### src/rtl/lb_wr_if.sv
// lb_wr_if: two-source register write ports and merged local bus of the write arbiter.
interface lb_wr_if #(
    parameter int aw = 16,
    parameter int dw = 32
);
    logic [dw-1:0] a_data;
    logic [aw-1:0] a_addr;
    logic          a_write;
    logic [dw-1:0] b_data;
    logic [aw-1:0] b_addr;
    logic          b_write;
    logic [dw-1:0] lbo_data;
    logic [aw-1:0] lbo_addr;
    logic          lbo_write;
    logic          a_full;
    logic          b_full;
    logic          drop_a;
    logic          drop_b;

    modport master (
        output a_data, a_addr, a_write, b_data, b_addr, b_write,
        input  lbo_data, lbo_addr, lbo_write, a_full, b_full, drop_a, drop_b
    );
    modport slave (
        input  a_data, a_addr, a_write, b_data, b_addr, b_write,
        output lbo_data, lbo_addr, lbo_write, a_full, b_full, drop_a, drop_b
    );
endinterface

### src/rtl/lb_wr_arb.sv
// lb_wr_arb: merges host (A) and fgen (B) write streams onto one local bus through
// per-port FIFOs; A has priority, B is guaranteed a slot after max_hold A grants.
module lb_wr_arb #(
    parameter int aw       = 16,
    parameter int dw       = 32,
    parameter int fifo_aw  = 2,
    parameter int max_hold = 4
) (
    input logic clk,
    input logic rst,
    lb_wr_if.slave bus
);
    localparam int depth = 1 << fifo_aw;
    localparam int ew = aw + dw;
    localparam logic [fifo_aw:0] full_cnt = (fifo_aw+1)'(depth);
    localparam logic [3:0] hold_max = 4'(max_hold);

    logic [1:0] wr;
    logic [ew-1:0] din [2];
    logic [ew-1:0] mem_q [2][depth];
    logic [fifo_aw:0] cnt_q [2], cnt_d [2];
    logic [fifo_aw-1:0] wp_q [2], wp_d [2], rp_q [2], rp_d [2];
    logic [1:0] ne, pop, push, full_now, full_d, full_q, drop_d, drop_q;
    logic at_lim;
    logic [3:0] hold_q, hold_d;
    logic lbo_write_q, lbo_write_d;
    logic [ew-1:0] ent_q, ent_d;

    assign wr = {bus.b_write, bus.a_write};
    assign din[0] = {bus.a_addr, bus.a_data};
    assign din[1] = {bus.b_addr, bus.b_data};

    always_comb begin
        ne = {cnt_q[1] != '0, cnt_q[0] != '0};
        at_lim = hold_q == hold_max;
        pop = {ne[1] && (!ne[0] || at_lim), ne[0] && !(ne[1] && at_lim)};
        for (int p = 0; p < 2; p++) begin
            full_now[p] = cnt_q[p] == full_cnt;
            // a full FIFO still takes a write when it is being drained the same cycle
            push[p] = wr[p] && (!full_now[p] || pop[p]);
            drop_d[p] = wr[p] && full_now[p] && !pop[p];
            cnt_d[p] = cnt_q[p] + (fifo_aw+1)'(push[p]) - (fifo_aw+1)'(pop[p]);
            wp_d[p] = wp_q[p] + fifo_aw'(push[p]);
            rp_d[p] = rp_q[p] + fifo_aw'(pop[p]);
            full_d[p] = cnt_d[p] == full_cnt;
        end
        hold_d = (pop[1] || !ne[1]) ? 4'd0 : (pop[0] && !at_lim) ? hold_q + 4'd1 : hold_q;
        lbo_write_d = |pop;
        ent_d = pop[1] ? mem_q[1][rp_q[1]] : pop[0] ? mem_q[0][rp_q[0]] : ent_q;
    end

    always_ff @(posedge clk)
        for (int p = 0; p < 2; p++)
            if (push[p]) mem_q[p][wp_q[p]] <= din[p];

    always_ff @(posedge clk or posedge rst)
        if (rst) begin
            cnt_q <= '{default: '0};
            wp_q <= '{default: '0};
            rp_q <= '{default: '0};
            full_q <= '0;
            drop_q <= '0;
            hold_q <= '0;
            lbo_write_q <= 1'b0;
            ent_q <= '0;
        end else begin
            cnt_q <= cnt_d;
            wp_q <= wp_d;
            rp_q <= rp_d;
            full_q <= full_d;
            drop_q <= drop_d;
            hold_q <= hold_d;
            lbo_write_q <= lbo_write_d;
            ent_q <= ent_d;
        end

    assign bus.lbo_write = lbo_write_q;
    assign bus.lbo_addr = ent_q[ew-1:dw];
    assign bus.lbo_data = ent_q[dw-1:0];
    assign bus.a_full = full_q[0];
    assign bus.b_full = full_q[1];
    assign bus.drop_a = drop_q[0];
    assign bus.drop_b = drop_q[1];
endmodule

### src/flat_wrapper.sv
// flat-port wrapper written by rule: the top's interface ports become plain ports
module lb_wr_arb_flat 
#(
    parameter int aw       = 16,
    parameter int dw       = 32,
    parameter int fifo_aw  = 2,
    parameter int max_hold = 4
)
  (clk, rst, bus_a_data, bus_a_addr, bus_a_write, bus_b_data, bus_b_addr, bus_b_write, bus_lbo_data, bus_lbo_addr, bus_lbo_write, bus_a_full, bus_b_full, bus_drop_a, bus_drop_b);
  lb_wr_if #(.aw(aw), .dw(dw)) bus_i ();
  input logic clk;
  input logic rst;
  input wire logic [$bits(bus_i.a_data)-1:0] bus_a_data;
  input wire logic [$bits(bus_i.a_addr)-1:0] bus_a_addr;
  input wire logic [$bits(bus_i.a_write)-1:0] bus_a_write;
  input wire logic [$bits(bus_i.b_data)-1:0] bus_b_data;
  input wire logic [$bits(bus_i.b_addr)-1:0] bus_b_addr;
  input wire logic [$bits(bus_i.b_write)-1:0] bus_b_write;
  output wire logic [$bits(bus_i.lbo_data)-1:0] bus_lbo_data;
  output wire logic [$bits(bus_i.lbo_addr)-1:0] bus_lbo_addr;
  output wire logic [$bits(bus_i.lbo_write)-1:0] bus_lbo_write;
  output wire logic [$bits(bus_i.a_full)-1:0] bus_a_full;
  output wire logic [$bits(bus_i.b_full)-1:0] bus_b_full;
  output wire logic [$bits(bus_i.drop_a)-1:0] bus_drop_a;
  output wire logic [$bits(bus_i.drop_b)-1:0] bus_drop_b;
  assign bus_i.a_data = bus_a_data;
  assign bus_i.a_addr = bus_a_addr;
  assign bus_i.a_write = bus_a_write;
  assign bus_i.b_data = bus_b_data;
  assign bus_i.b_addr = bus_b_addr;
  assign bus_i.b_write = bus_b_write;
  assign bus_lbo_data = bus_i.lbo_data;
  assign bus_lbo_addr = bus_i.lbo_addr;
  assign bus_lbo_write = bus_i.lbo_write;
  assign bus_a_full = bus_i.a_full;
  assign bus_b_full = bus_i.b_full;
  assign bus_drop_a = bus_i.drop_a;
  assign bus_drop_b = bus_i.drop_b;
  lb_wr_arb #(.aw(aw), .dw(dw), .fifo_aw(fifo_aw), .max_hold(max_hold)) u_core (.clk(clk), .rst(rst), .bus(bus_i));
endmodule
### config.mk
export PLATFORM = ihp-sg13g2
export DESIGN_NAME = lb_wr_arb_flat
export DESIGN_NICKNAME = d
export VERILOG_FILES = /design/src/rtl/lb_wr_if.sv /design/src/rtl/lb_wr_arb.sv /design/src/flat_wrapper.sv
export SDC_FILE = /design/constraint.sdc
export NUM_CORES = 1
export LEC_CHECK = 0
export CELL_PAD_IN_SITES_DETAIL_PLACEMENT = 2
export CELL_PAD_IN_SITES_GLOBAL_PLACEMENT = 2
export CORE_ASPECT_RATIO = 0.9
export CORE_MARGIN = 35
export CORE_UTILIZATION = 45
export CTS_CLUSTER_DIAMETER = 60
export CTS_CLUSTER_SIZE = 8
export DETAILED_ROUTE_END_ITERATION = 10
export DONT_BUFFER_PORTS = 1
export PLACE_DENSITY = 0.86
export SYNTH_ARGS = -nofsm -noshare
export SYNTH_HDL_FRONTEND = slang
export SYNTH_SLANG_ARGS = --single-unit
### constraint.sdc
create_clock -name clk -period 1.8 [get_ports clk]
set_input_delay 0.18 -clock clk [delete_from_list [all_inputs] [get_ports clk]]
set_output_delay 0.18 -clock clk [all_outputs]
set_load 0.05 [all_outputs]
# Yosys cells after proc, flatten, opt, wreduce, memory -nomap -nowiden
# Memories as Yosys holds them, arrays and structs flattened.
# Cells that the tools add are included.
# word_totals
regBits	71
ramBits	384
inputBits	100
output_inout_bits	53
wordCells	83
mem_count	1
# memory_table
name	depth	word_bits	read_ports	rd_clocked_by_memory_dff	write_ports	line	text
u_core.mem_q	2	192	2	0	2	lb_wr_arb.sv:20	logic [ew-1:0] mem_q [2][depth];
# classes
n_addsub	9
order_cmp	6
eq_ne	5
mux	18
n_bitwise	4
reduce_logical	29
# ops
op	count
$mux 192	2
$mux 48	8
$bmux 48 s2	2
$demux 48 s2	2
$eq 3x3->1 const B	4
$ge 3x3->1 const B	4
$logic_and 1x1->1	12
$not 2->3	4
$add 2x1->2	4
$logic_not 1->1	8
$mux 4	2
$add 3x1->3	2
$lt 3x1->1 const B	2
$reduce_bool 3->1	2
$sub 3x1->3	2
$add 4x1->4 const B	1
$eq 4x3->1 const B	1
$logic_or 1x1->1	4
$reduce_bool 2->1	2
$mux 1	2
$reduce_or 2->1	1

# Logic depth before layout (Yosys ltp)
# Gate-level depths: netlist of the first run.
# depth
word_depth	9
ltp_mapped	10
ltp_nobuf	5

# Worst setup path before layout of the first run
# No wires, ideal clock.
# synth_path
path_type	reg2reg
from	register u_core.cnt_q[2] (netlist name)
to	memory u_core.mem_q[0][123] (netlist name)
setup_ns	0.122
arrival_ns	1.148
required_ns	1.678
path_slack_ns	0.530
path_stages_with_launch	11
n_path_buf	5
period_less_slack_ns	1.270
cell_sequence	dfrbpq_1 buf_8 nor3_2 nor4_2 buf_8 nand2_2 and4_1 buf_8 buf_16 buf_8 mux2_1
# synth_lines
item	line	text
start, declared	lb_wr_arb.sv:21	logic [fifo_aw:0] cnt_q [2], cnt_d [2];
start signal, assigned	lb_wr_arb.sv:67	cnt_q <= cnt_d;
end, declared	lb_wr_arb.sv:20	

==> impl_metrics.env, run 1 <==
export IMPL_clk_pin_slew_worst_paths_ns=0.03
export IMPL_worstPathMaxFanout=8
export IMPL_finClkSkew_ns=0.00746
export IMPL_crit_chain="nand2b_1 -> nor2_1 -> nand2_2 -> and4_1 -> buf_4 -> buf_1 -> mux2_1"
export IMPL_dp_cells=1660
export IMPL_layout_drive_gt1_share=0.0892
export IMPL_multiInputGateArea_mm2=0.0134
export IMPL_min_path_cells=2
export IMPL_cpMaxStageDelayCell="dfrbpq_1"
export IMPL_nFillCells=4183
export IMPL_insertedDiodeCount=0
export IMPL_vias_per_cell=6.40
export IMPL_root_buffer="buf_16"
export IMPL_grt_overflow=0
export IMPL_synthToLayoutAreaGrowth_pct=21.5
export IMPL_crit_type="reg2reg"
export IMPL_clockBufferDepth=3
export IMPL_reg2reg_depth=7
export IMPL_total_leakage_power_nw=2620
export IMPL_core_area_mm2=0.0814
export IMPL_regArea_mm2=0.0223
export IMPL_cp_start_kind="flop"
export IMPL_slew_headroom=0.831
export IMPL_postSynthCellCount=1233
export IMPL_dieArea_mm2=0.128
export IMPL_holdPathEnd="u_core.wp_q[1]"
export IMPL_setup_violations=0
export IMPL_htree_num_levels=4
export IMPL_critPathLaunch="u_core.cnt_q[1]"
export IMPL_grt_first_pass_wirelength_um=120000
export IMPL_stdcell_count=1849
export IMPL_die_h_um=343
export IMPL_numCtsBuffers=77
export IMPL_cap_violations=0
export IMPL_ant_nets=0
export IMPL_synthFlopType="dfrbpq_1"
export IMPL_postCtsSetupRepairBufs=0
export IMPL_ir_drop_mv=16.9
export IMPL_routedWlPerCell_um=44.8
export IMPL_initial_core_util=0.459
export IMPL_first_global_vias=13700
export IMPL_globalplace_congestion=0.486
export IMPL_crit_path_end_kind="flop"
export IMPL_r2r_slack_ns=0.19
export IMPL_yosysSeqAreaShare=0.597
export IMPL_hp_start="bus_b_write"
export IMPL_fanout_violations=1
export IMPL_drc_errors=0
export IMPL_antenna_found_initial=0
export IMPL_period_minus_slack_ns=1.61
export IMPL_rsz0062_at_grt="no"
export IMPL_slew_violations=0
export IMPL_hold_viol=0
export IMPL_io_buffers=0
export IMPL_powerDensity_mw_per_mm2=1030
export IMPL_netlist_area_mm2=0.0374
export IMPL_synth_cell_types=32
export IMPL_cts_tree="done"
export IMPL_crit_arrival_ns=1.80
export IMPL_grt_start_max_net_pins=17
export IMPL_wl_metal2_um=50200
export IMPL_yosysWarnings=1
export IMPL_setup_tns_final_ns=0
export IMPL_fmax_mhz=620
export IMPL_synth_area_per_cell_um2=30.3
export IMPL_ctsResizeCount=0
export IMPL_wl_metal4_um=901
export IMPL_vias=11800
export IMPL_dr_wl_metal3_um=31800
export IMPL_worstMarginPinSlew_ns=0.423
export IMPL_slowest_delay_ns=0.29
export IMPL_clk_latency_ns=0.32
export IMPL_r2r_start="u_core.cnt_q[1]"
export IMPL_drt_wl_total_um=82900
export IMPL_reg2reg_to="u_core.mem_q[0][258]"
export IMPL_crit_required_ns=1.99
export IMPL_pin_count=153
export IMPL_rows=71
export IMPL_dpl_hpwl_um=55700
export IMPL_drt_iter0_drc=557
export IMPL_power_mw=46.7
export IMPL_violations="max-fanout violations"
export IMPL_die_w_um=374
export IMPL_cts_num_sinks=455
export IMPL_firstDrtPassIters=4
export IMPL_hp_class="in2reg"
export IMPL_ys_ff_latch=455
export IMPL_tapCellCount=0
export IMPL_layout_nets=1937
export IMPL_grt_usage=0.0834
export IMPL_fin_crit_sh=0.896
export IMPL_outcome="finished, violations left"
## repair_timing
item                       4_1_cts  5_1_grt
setup endpoints to repair        0        0
hold endpoints to repair       390        0
hold buffers                    98        0
## area by class of cell
| class | instances | share of cell area |
|---|---|---|
| repair buffers | 243 | 0.0669 |
| clock inverters | 6 | 0.000920 |
| clock buffers | 85 | 0.0835 |
| multi-input cells | 667 | 0.295 |
| tie cells | 384 | 0.0614 |
| inverters | 9 | 0.00108 |
| flip-flops and latches | 455 | 0.491 |
## metal layers
metal	vias to the layer above	GRT usage	share of wire
Metal5	-	0	0.000024
Metal3	116	0.117	0.38
Metal4	2	0.0000326	0.011
Metal2	5865	0.228	0.61
Metal1	5856	-	-
## cells in the mapped netlist, types with 6 or more instances
cell type / n / area (µm²)
and4_1: 8 / 116
buf_1: 34 / 247
buf_2: 6 / 54.4
buf_4: 24 / 348
buf_8: 32 / 755
dfrbpq_1: 455 / 22300
inv_1: 9 / 49.0
mux2_1: 483 / 8760
mux4_1: 96 / 3660
nand2_1: 10 / 72.6
nor2_1: 10 / 72.6
o21ai_1: 9 / 81.6
xnor2_1: 8 / 116
xor2_1: 9 / 131
## worst max path at each step
stage / end / cells past startpoint
floorplan: u_core.bus.lbo_write / 1
global placement: u_core.mem_q[0][326] / 7
detailed placement: u_core.mem_q[0][325] / 7
CTS: u_core.mem_q[0][44] / 7
global route: u_core.mem_q[0][44] / 7
finish: u_core.mem_q[0][258] / 7
## cells in the final DEF, fill, tap and decap left out
cell           count
nor3_2             3
nor4_2             1
buf_1             75
or3_1              2
xnor2_1            8
dlygate4sd3_1     98
a22oi_1            1
nand2b_1           3
and3_1             1
or2_1              2
nand3_1            4
buf_2             45
nand2_2            2
o21ai_1            9
dfrbpq_1         455
nand2_1           10
and2_1             3
mux4_1            96
nor2_1            10
a21oi_1            4
xor2_1             9
nor4_1             1
nor3_1             2
a21oi_2            1
inv_1             12
inv_4              1
buf_16            82
tiehi            384
buf_4             12
and4_1             8
nand4_1            2
nor2b_1            2
inv_2              2
mux2_1           483
buf_8             16
## kinds of logic after synthesis
group,Yosys count,share of synthesized area
multiplexers,579,0.332
buffers and inverters,110,0.0450
AO/OA/AOI/OAI,15,0.00384
flip-flops,455,0.597
AND/OR/NAND/NOR,56,0.0153
other,1,0.000194
XOR/XNOR,17,0.00661
## metrics by stage
stage                     hold WS [ns]  worst slack (ns)  instance area (µm²)   util
final                           0.0195             0.187                45400  0.557
after global routing            0.0119            0.0869                45400  0.557
after CTS                      0.00216             0.228                45400  0.557
after detailed placement         0.302             0.257                39900  0.491
after global placement           0.291             0.294                39900  0.491
after floorplan                  0.279             0.174                40100      -
## flip-flops by register name, summed over array words and instances (netlist names)
name / flops
u_core.mem_q: 384
u_core.bus.lbo_write: 1
u_core.wp_q: 4
u_core.drop_q: 2
u_core.hold_q: 4
u_core.full_q: 2
u_core.ent_q: 48
u_core.rp_q: 4
u_core.cnt_q: 6
## power breakdown
part | switching (mW) | internal, mW
logic | 4.71 | 7.83
clock network | 3.35 | 6.75
registers | 3.18 | 20.9
## critical path: cells and delay by family (launching register included)
kind          cells  cell delay [ns]
flops             1             0.29
mux               1             0.26
simple gates      4             0.53
buf+inv           2             0.39
Note: power is estimated with default switching activity, not from simulation.
==> run 2, diff against run 1 <==
--- a/config.mk
+++ b/config.mk
@@ -9,12 +9,12 @@
 export CELL_PAD_IN_SITES_GLOBAL_PLACEMENT = 2
 export CORE_ASPECT_RATIO = 0.9
 export CORE_MARGIN = 35
-export CORE_UTILIZATION = 45
+export CORE_UTILIZATION = 49
 export CTS_CLUSTER_DIAMETER = 60
 export CTS_CLUSTER_SIZE = 8
 export DETAILED_ROUTE_END_ITERATION = 10
 export DONT_BUFFER_PORTS = 1
-export PLACE_DENSITY = 0.86
+export PLACE_DENSITY = 0.92
 export SYNTH_ARGS = -nofsm -noshare
 export SYNTH_HDL_FRONTEND = slang
 export SYNTH_SLANG_ARGS = --single-unit
==> run 2 against run 1 <==
Compared with the run above: the run still ends with max-fanout violations unresolved; largest power group unchanged; non-clock buffer count increased by 1; global-route usage increased by 1.2 points; final cell count unchanged; combinational power increased by 5%; clock-buffer cell count decreased by 2.
==> impl_metrics.env, run 2 (synthesized netlist as in run 1, its figures left out) <==
export IMPL_outcome="finished, violations left"
export IMPL_violations="max-fanout violations"
export IMPL_htree_num_levels=4
export IMPL_crit_type="reg2reg"
export IMPL_clk_latency_ns=0.32
export IMPL_antenna_found_initial=1
export IMPL_grt_first_pass_wirelength_um=129000
export IMPL_drc_errors=0
export IMPL_r2r_slack_ns=0.1
export IMPL_dpl_hpwl_um=56200
export IMPL_cts_tree="done"
export IMPL_slew_headroom=0.812
export IMPL_total_leakage_power_nw=2220
export IMPL_drt_wl_total_um=89900
export IMPL_firstDrtPassIters=5
export IMPL_grt_usage=0.0954
export IMPL_drt_iter0_drc=498
export IMPL_setup_violations=0
export IMPL_dieArea_mm2=0.120
export IMPL_grt_start_max_net_pins=17
export IMPL_worstPathMaxFanout=7
export IMPL_ant_nets=0
export IMPL_layout_nets=1938
export IMPL_insertedDiodeCount=0
export IMPL_wl_metal4_um=1520
export IMPL_reg2reg_to="u_core.full_q[0]"
export IMPL_slew_violations=0
export IMPL_layout_commonest_cell="mux2_1"
export IMPL_vias_per_cell=6.62
export IMPL_root_buffer="buf_16"
export IMPL_largest_reg_flops=384
export IMPL_layout_drive_gt1_share=0.0930
export IMPL_io_buffers=0
export IMPL_holdPathEnd="u_core.wp_q[2]"
export IMPL_die_w_um=361
export IMPL_fanout_violations=1
export IMPL_whs_ns=0.0113
export IMPL_first_global_vias=13800
export IMPL_worstMarginPinSlew_ns=0.471
export IMPL_rows=68
export IMPL_power_mw=47.4
export IMPL_pin_count=153
export IMPL_hold_viol=0
export IMPL_vias=12200
export IMPL_cts_num_sinks=455
export IMPL_crit_path_end_kind="flop"
export IMPL_fin_crit_sh=0.947
export IMPL_final_util=0.609
export IMPL_dr_wl_metal3_um=34900
export IMPL_period_minus_slack_ns=1.70
export IMPL_min_path_cells=2
export IMPL_clk_pin_slew_worst_paths_ns=0.03
export IMPL_globalplace_congestion=0.511
export IMPL_numCtsBuffers=77
export IMPL_synthToLayoutAreaGrowth_pct=21.9
export IMPL_setup_tns_final_ns=0
export IMPL_fmax_mhz=587
export IMPL_slowest_delay_ns=0.25
export IMPL_crit_family="simple AND/OR/NAND/NOR gates"
export IMPL_crit_chain="buf_1 -> nor3_2 -> nor4_2 -> buf_1 -> and2_1 -> a21oi_1 -> o21ai_1"
export IMPL_clockBufferDepth=3
export IMPL_finClkSkew_ns=0.0138
export IMPL_final_cell_mix="mux2_1 (483), dfrbpq_1 (455), tiehi (384), dlygate4sd3_1 (98), mux4_1 (96)"
export IMPL_wl_metal2_um=53500
export IMPL_critical_path_buf_inv_count=2
export IMPL_tapCellCount=0
export IMPL_initial_core_util=0.500
export IMPL_cap_violations=0
export IMPL_grt_overflow=0
export IMPL_crit_required_ns=1.93
export IMPL_cp_start_kind="flop"
export IMPL_cpMostUsedCell="buf_1"
export IMPL_rsz0062_at_grt="no"
export IMPL_ir_drop_mv=24.0
export IMPL_cpMaxStageDelayCell="o21ai_1"
export IMPL_hp_class="in2reg"
export IMPL_hp_start="bus_a_write"
export IMPL_routedWlPerCell_um=48.6
export IMPL_crit_arrival_ns=1.83
export IMPL_r2r_start="u_core.cnt_q[0]"
export IMPL_core_area_mm2=0.0748
export IMPL_critPathLaunch="u_core.cnt_q[0]"
export IMPL_die_h_um=332
export IMPL_reg2reg_depth=7
export IMPL_powerDensity_mw_per_mm2=1040
## run 2: changes by cell type in the layout (fill, tap and decap cells not counted), sizes merged
cell / before / now
inv: 15 / 16
buf: 230 / 229
## run 2: stage by stage
stage	worst slack [ns]	instances	instance area (µm²)
finish	0.0956	1849	45500
global route	0.0466	1849	45500
CTS	0.0489	1844	45500
detailed placement	0.0339	1656	40100
global placement	0.125	1656	40100
floorplan	0.174	1616	40100
## run 2: where the power goes
group | switching [mW] | internal [mW]
sequential | 3.30 | 20.9
clock | 3.41 | 6.72
combinational | 5.12 | 7.97
total | 11.8 | 35.6
## run 2: final cells by class
class                      count  area, µm²
tie                          384       2790
clock buffer                  83       3760
multi-input combinational    667      13400
sequential                   455      22300
clock inverter                 7       52.6
timing repair buffer         244       3220
fill                        3593      29200
inverter                       9       49.0
## run 2: repair_timing
action,4_1_cts,5_1_grt
endpoints found under the hold margin,385,0
setup buffers,0,5
hold buffers,98,0
endpoints found under the setup margin,0,90
gates resized for setup,0,8
## run 2: worst max-delay path by stage
stage / slack (ns) / cells after the start / end
2_1_floorplan: 0.17 / 1 / u_core.bus.lbo_write
3_3_place_gp: 0.12 / 7 / u_core.mem_q[0][201]
3_5_place_dp: 0.03 / 7 / u_core.mem_q[0][207]
4_1_cts: 0.05 / 7 / u_core.mem_q[0][213]
5_1_grt: 0.05 / 8 / u_core.mem_q[0][131]
6_report: 0.1 / 7 / u_core.full_q[0]
## run 2: routing by layer
metal   track usage  up-vias  part of all wire
Metal4     0.000726        2             0.017
Metal2        0.259     6227              0.59
Metal3        0.134      154              0.39
Metal1            -     5863                 -
Metal5            0        -           0.00023
## run 2: worst reg2reg max path: cells and delay by family, from the launching register on
family                 cells  stage delay, ns
buffers and inverters      2            0.40
AND/OR/NAND/NOR            3            0.53
flip-flops                 1            0.18
AO/OA/AOI/OAI              2            0.40
==> run 3, diff against run 2 <==
==> constraint.sdc (replaced) <==
create_clock -name clk -period 1.6 [get_ports clk]
set_input_delay 0.16 -clock clk [delete_from_list [all_inputs] [get_ports clk]]
set_output_delay 0.16 -clock clk [all_outputs]
set_load 0.05 [all_outputs]
==> run 3 against run 2 <==
Compared with the run above: the run still ends with max-fanout violations unresolved; clock skew is 0.0017 ns higher; utilization about the same; clock-buffer cell count grew 1; largest cell class unchanged; register-to-register slack lost 0.07 ns.
==> impl_metrics.env, run 3 (synthesized netlist as in run 1, its figures left out) <==
export IMPL_powerDensity_mw_per_mm2=1180
export IMPL_io_buffers=0
export IMPL_layout_drive_gt1_share=0.102
export IMPL_crit_path_end_kind="flop"
export IMPL_clk_latency_ns=0.33
export IMPL_outcome="finished, violations left"
export IMPL_wl_metal2_um=55500
export IMPL_first_global_vias=14000
export IMPL_fanout_violations=1
export IMPL_setup_tns_final_ns=0
export IMPL_wl_metal4_um=2260
export IMPL_total_leakage_power_nw=2210
export IMPL_crit_type="reg2reg"
export IMPL_drt_iter0_drc=692
export IMPL_fmax_mhz=637
export IMPL_period_minus_slack_ns=1.57
export IMPL_power_mw=53.7
export IMPL_grt_usage=0.101
export IMPL_violations="max-fanout violations"
export IMPL_grt_first_pass_wirelength_um=135000
export IMPL_clockBufferDepth=3
export IMPL_slew_headroom=0.841
export IMPL_finClkSkew_ns=0.0155
export IMPL_fin_crit_sh=0.981
export IMPL_routedWlPerCell_um=51.1
export IMPL_final_util=0.610
export IMPL_vias_per_cell=6.83
export IMPL_initial_core_util=0.500
export IMPL_core_area_mm2=0.0748
export IMPL_die_h_um=332
export IMPL_cp_start_kind="flop"
export IMPL_cts_tree="done"
export IMPL_synthToLayoutAreaGrowth_pct=22.0
export IMPL_insertedDiodeCount=0
export IMPL_dr_wl_metal3_um=36700
export IMPL_crit_required_ns=1.76
export IMPL_hp_class="in2async"
export IMPL_cap_violations=0
export IMPL_root_buffer="buf_16"
export IMPL_htree_num_levels=4
export IMPL_layout_commonest_cell="mux2_1"
export IMPL_slew_violations=0
export IMPL_antenna_found_initial=2
export IMPL_setup_violations=0
export IMPL_cts_num_sinks=455
export IMPL_numCtsBuffers=77
export IMPL_largest_reg_flops=384
export IMPL_clk_pin_slew_worst_paths_ns=0.03
export IMPL_dieArea_mm2=0.120
export IMPL_ant_nets=0
export IMPL_final_cell_mix="mux2_1 (483), dfrbpq_1 (454), tiehi (384), dlygate4sd3_1 (98), mux4_1 (96)"
export IMPL_globalplace_congestion=0.511
export IMPL_rows=68
export IMPL_firstDrtPassIters=5
export IMPL_vias=12600
export IMPL_crit_arrival_ns=1.73
export IMPL_tapCellCount=0
export IMPL_pin_count=153
export IMPL_dpl_hpwl_um=55800
export IMPL_worstPathMaxFanout=8
export IMPL_drc_errors=0
export IMPL_layout_nets=1939
export IMPL_whs_ns=0.0545
export IMPL_worstMarginPinSlew_ns=0.398
export IMPL_fin_area_mm2=0.0456
export IMPL_hold_viol=0
export IMPL_placed_cell_area_mm2=0.0400
export IMPL_die_w_um=361
export IMPL_ir_drop_mv=21.6
export IMPL_grt_start_max_net_pins=17
export IMPL_grt_overflow=0
export IMPL_drt_wl_total_um=94500
-- run 3: per-layer routing --
layer | share of wire | global-route usage
Metal2 | 0.59 | 0.273
Metal3 | 0.39 | 0.142
Metal4 | 0.024 | 0.00194
Metal5 | 0.00015 | 0
-- run 3: final cells by class --
cell class / instances / area [µm²]
clock buffers: 84 / 3790
clock inverters: 6 / 41.7
fillers: 3574 / 29200
inverters: 9 / 50.8
multi-input cells: 667 / 13400
flip-flops and latches: 455 / 22300
tie cells: 384 / 2790
repair buffers: 245 / 3240
-- run 3: final timing paths --
path / startpoint / endpoint / slack [ns] / cells past startpoint
worst min-delay path: rst / u_core.ent_q[35] / 0.05 / 1
worst min register to register: u_core.mem_q[0][339] / u_core.mem_q[0][339] / 0.32 / 1
worst max register to register: u_core.hold_q[2] / u_core.cnt_q[1] / 0.03 / 7
max in group asynchronous: rst / u_core.ent_q[21] / 0.93 / 3
min in group clk: bus_b_write / u_core.full_q[1] / 0.06 / 2
worst max-delay path: u_core.hold_q[2] / u_core.cnt_q[1] / 0.03 / 7
-- run 3: timing repair --
action / CTS / global route
gates resized for setup: 0 / 19
setup buffers: 0 / 6
hold buffers: 98 / 0
endpoints found under the hold margin: 391 / 0
endpoints found under the setup margin: 0 / 257
-- run 3: power by group --
group / internal, mW / switching, mW
Combinational: 8.98 / 5.96
Clock: 7.60 / 3.88
Sequential: 23.5 / 3.82
Total: 40.1 / 13.7
-- run 3: worst max-delay path, stage by stage, from the launching register on --
cell	delay [ns]
dfrbpq_1	0.25
nor2b_1	0.16
a21oi_2	0.13
or2_1	0.18
buf_8	0.12
buf_2	0.16
o21ai_1	0.18
xor2_1	0.23
-- run 3: per-stage QoR --
stage          setup WS, ns  std cells
5_1_grt             -0.0225       1850
3_3_place_gp          0.130       1656
6_report             0.0305       1850
4_1_cts             0.00640       1844
3_5_place_dp         0.0622       1656
2_1_floorplan         0.330       1616
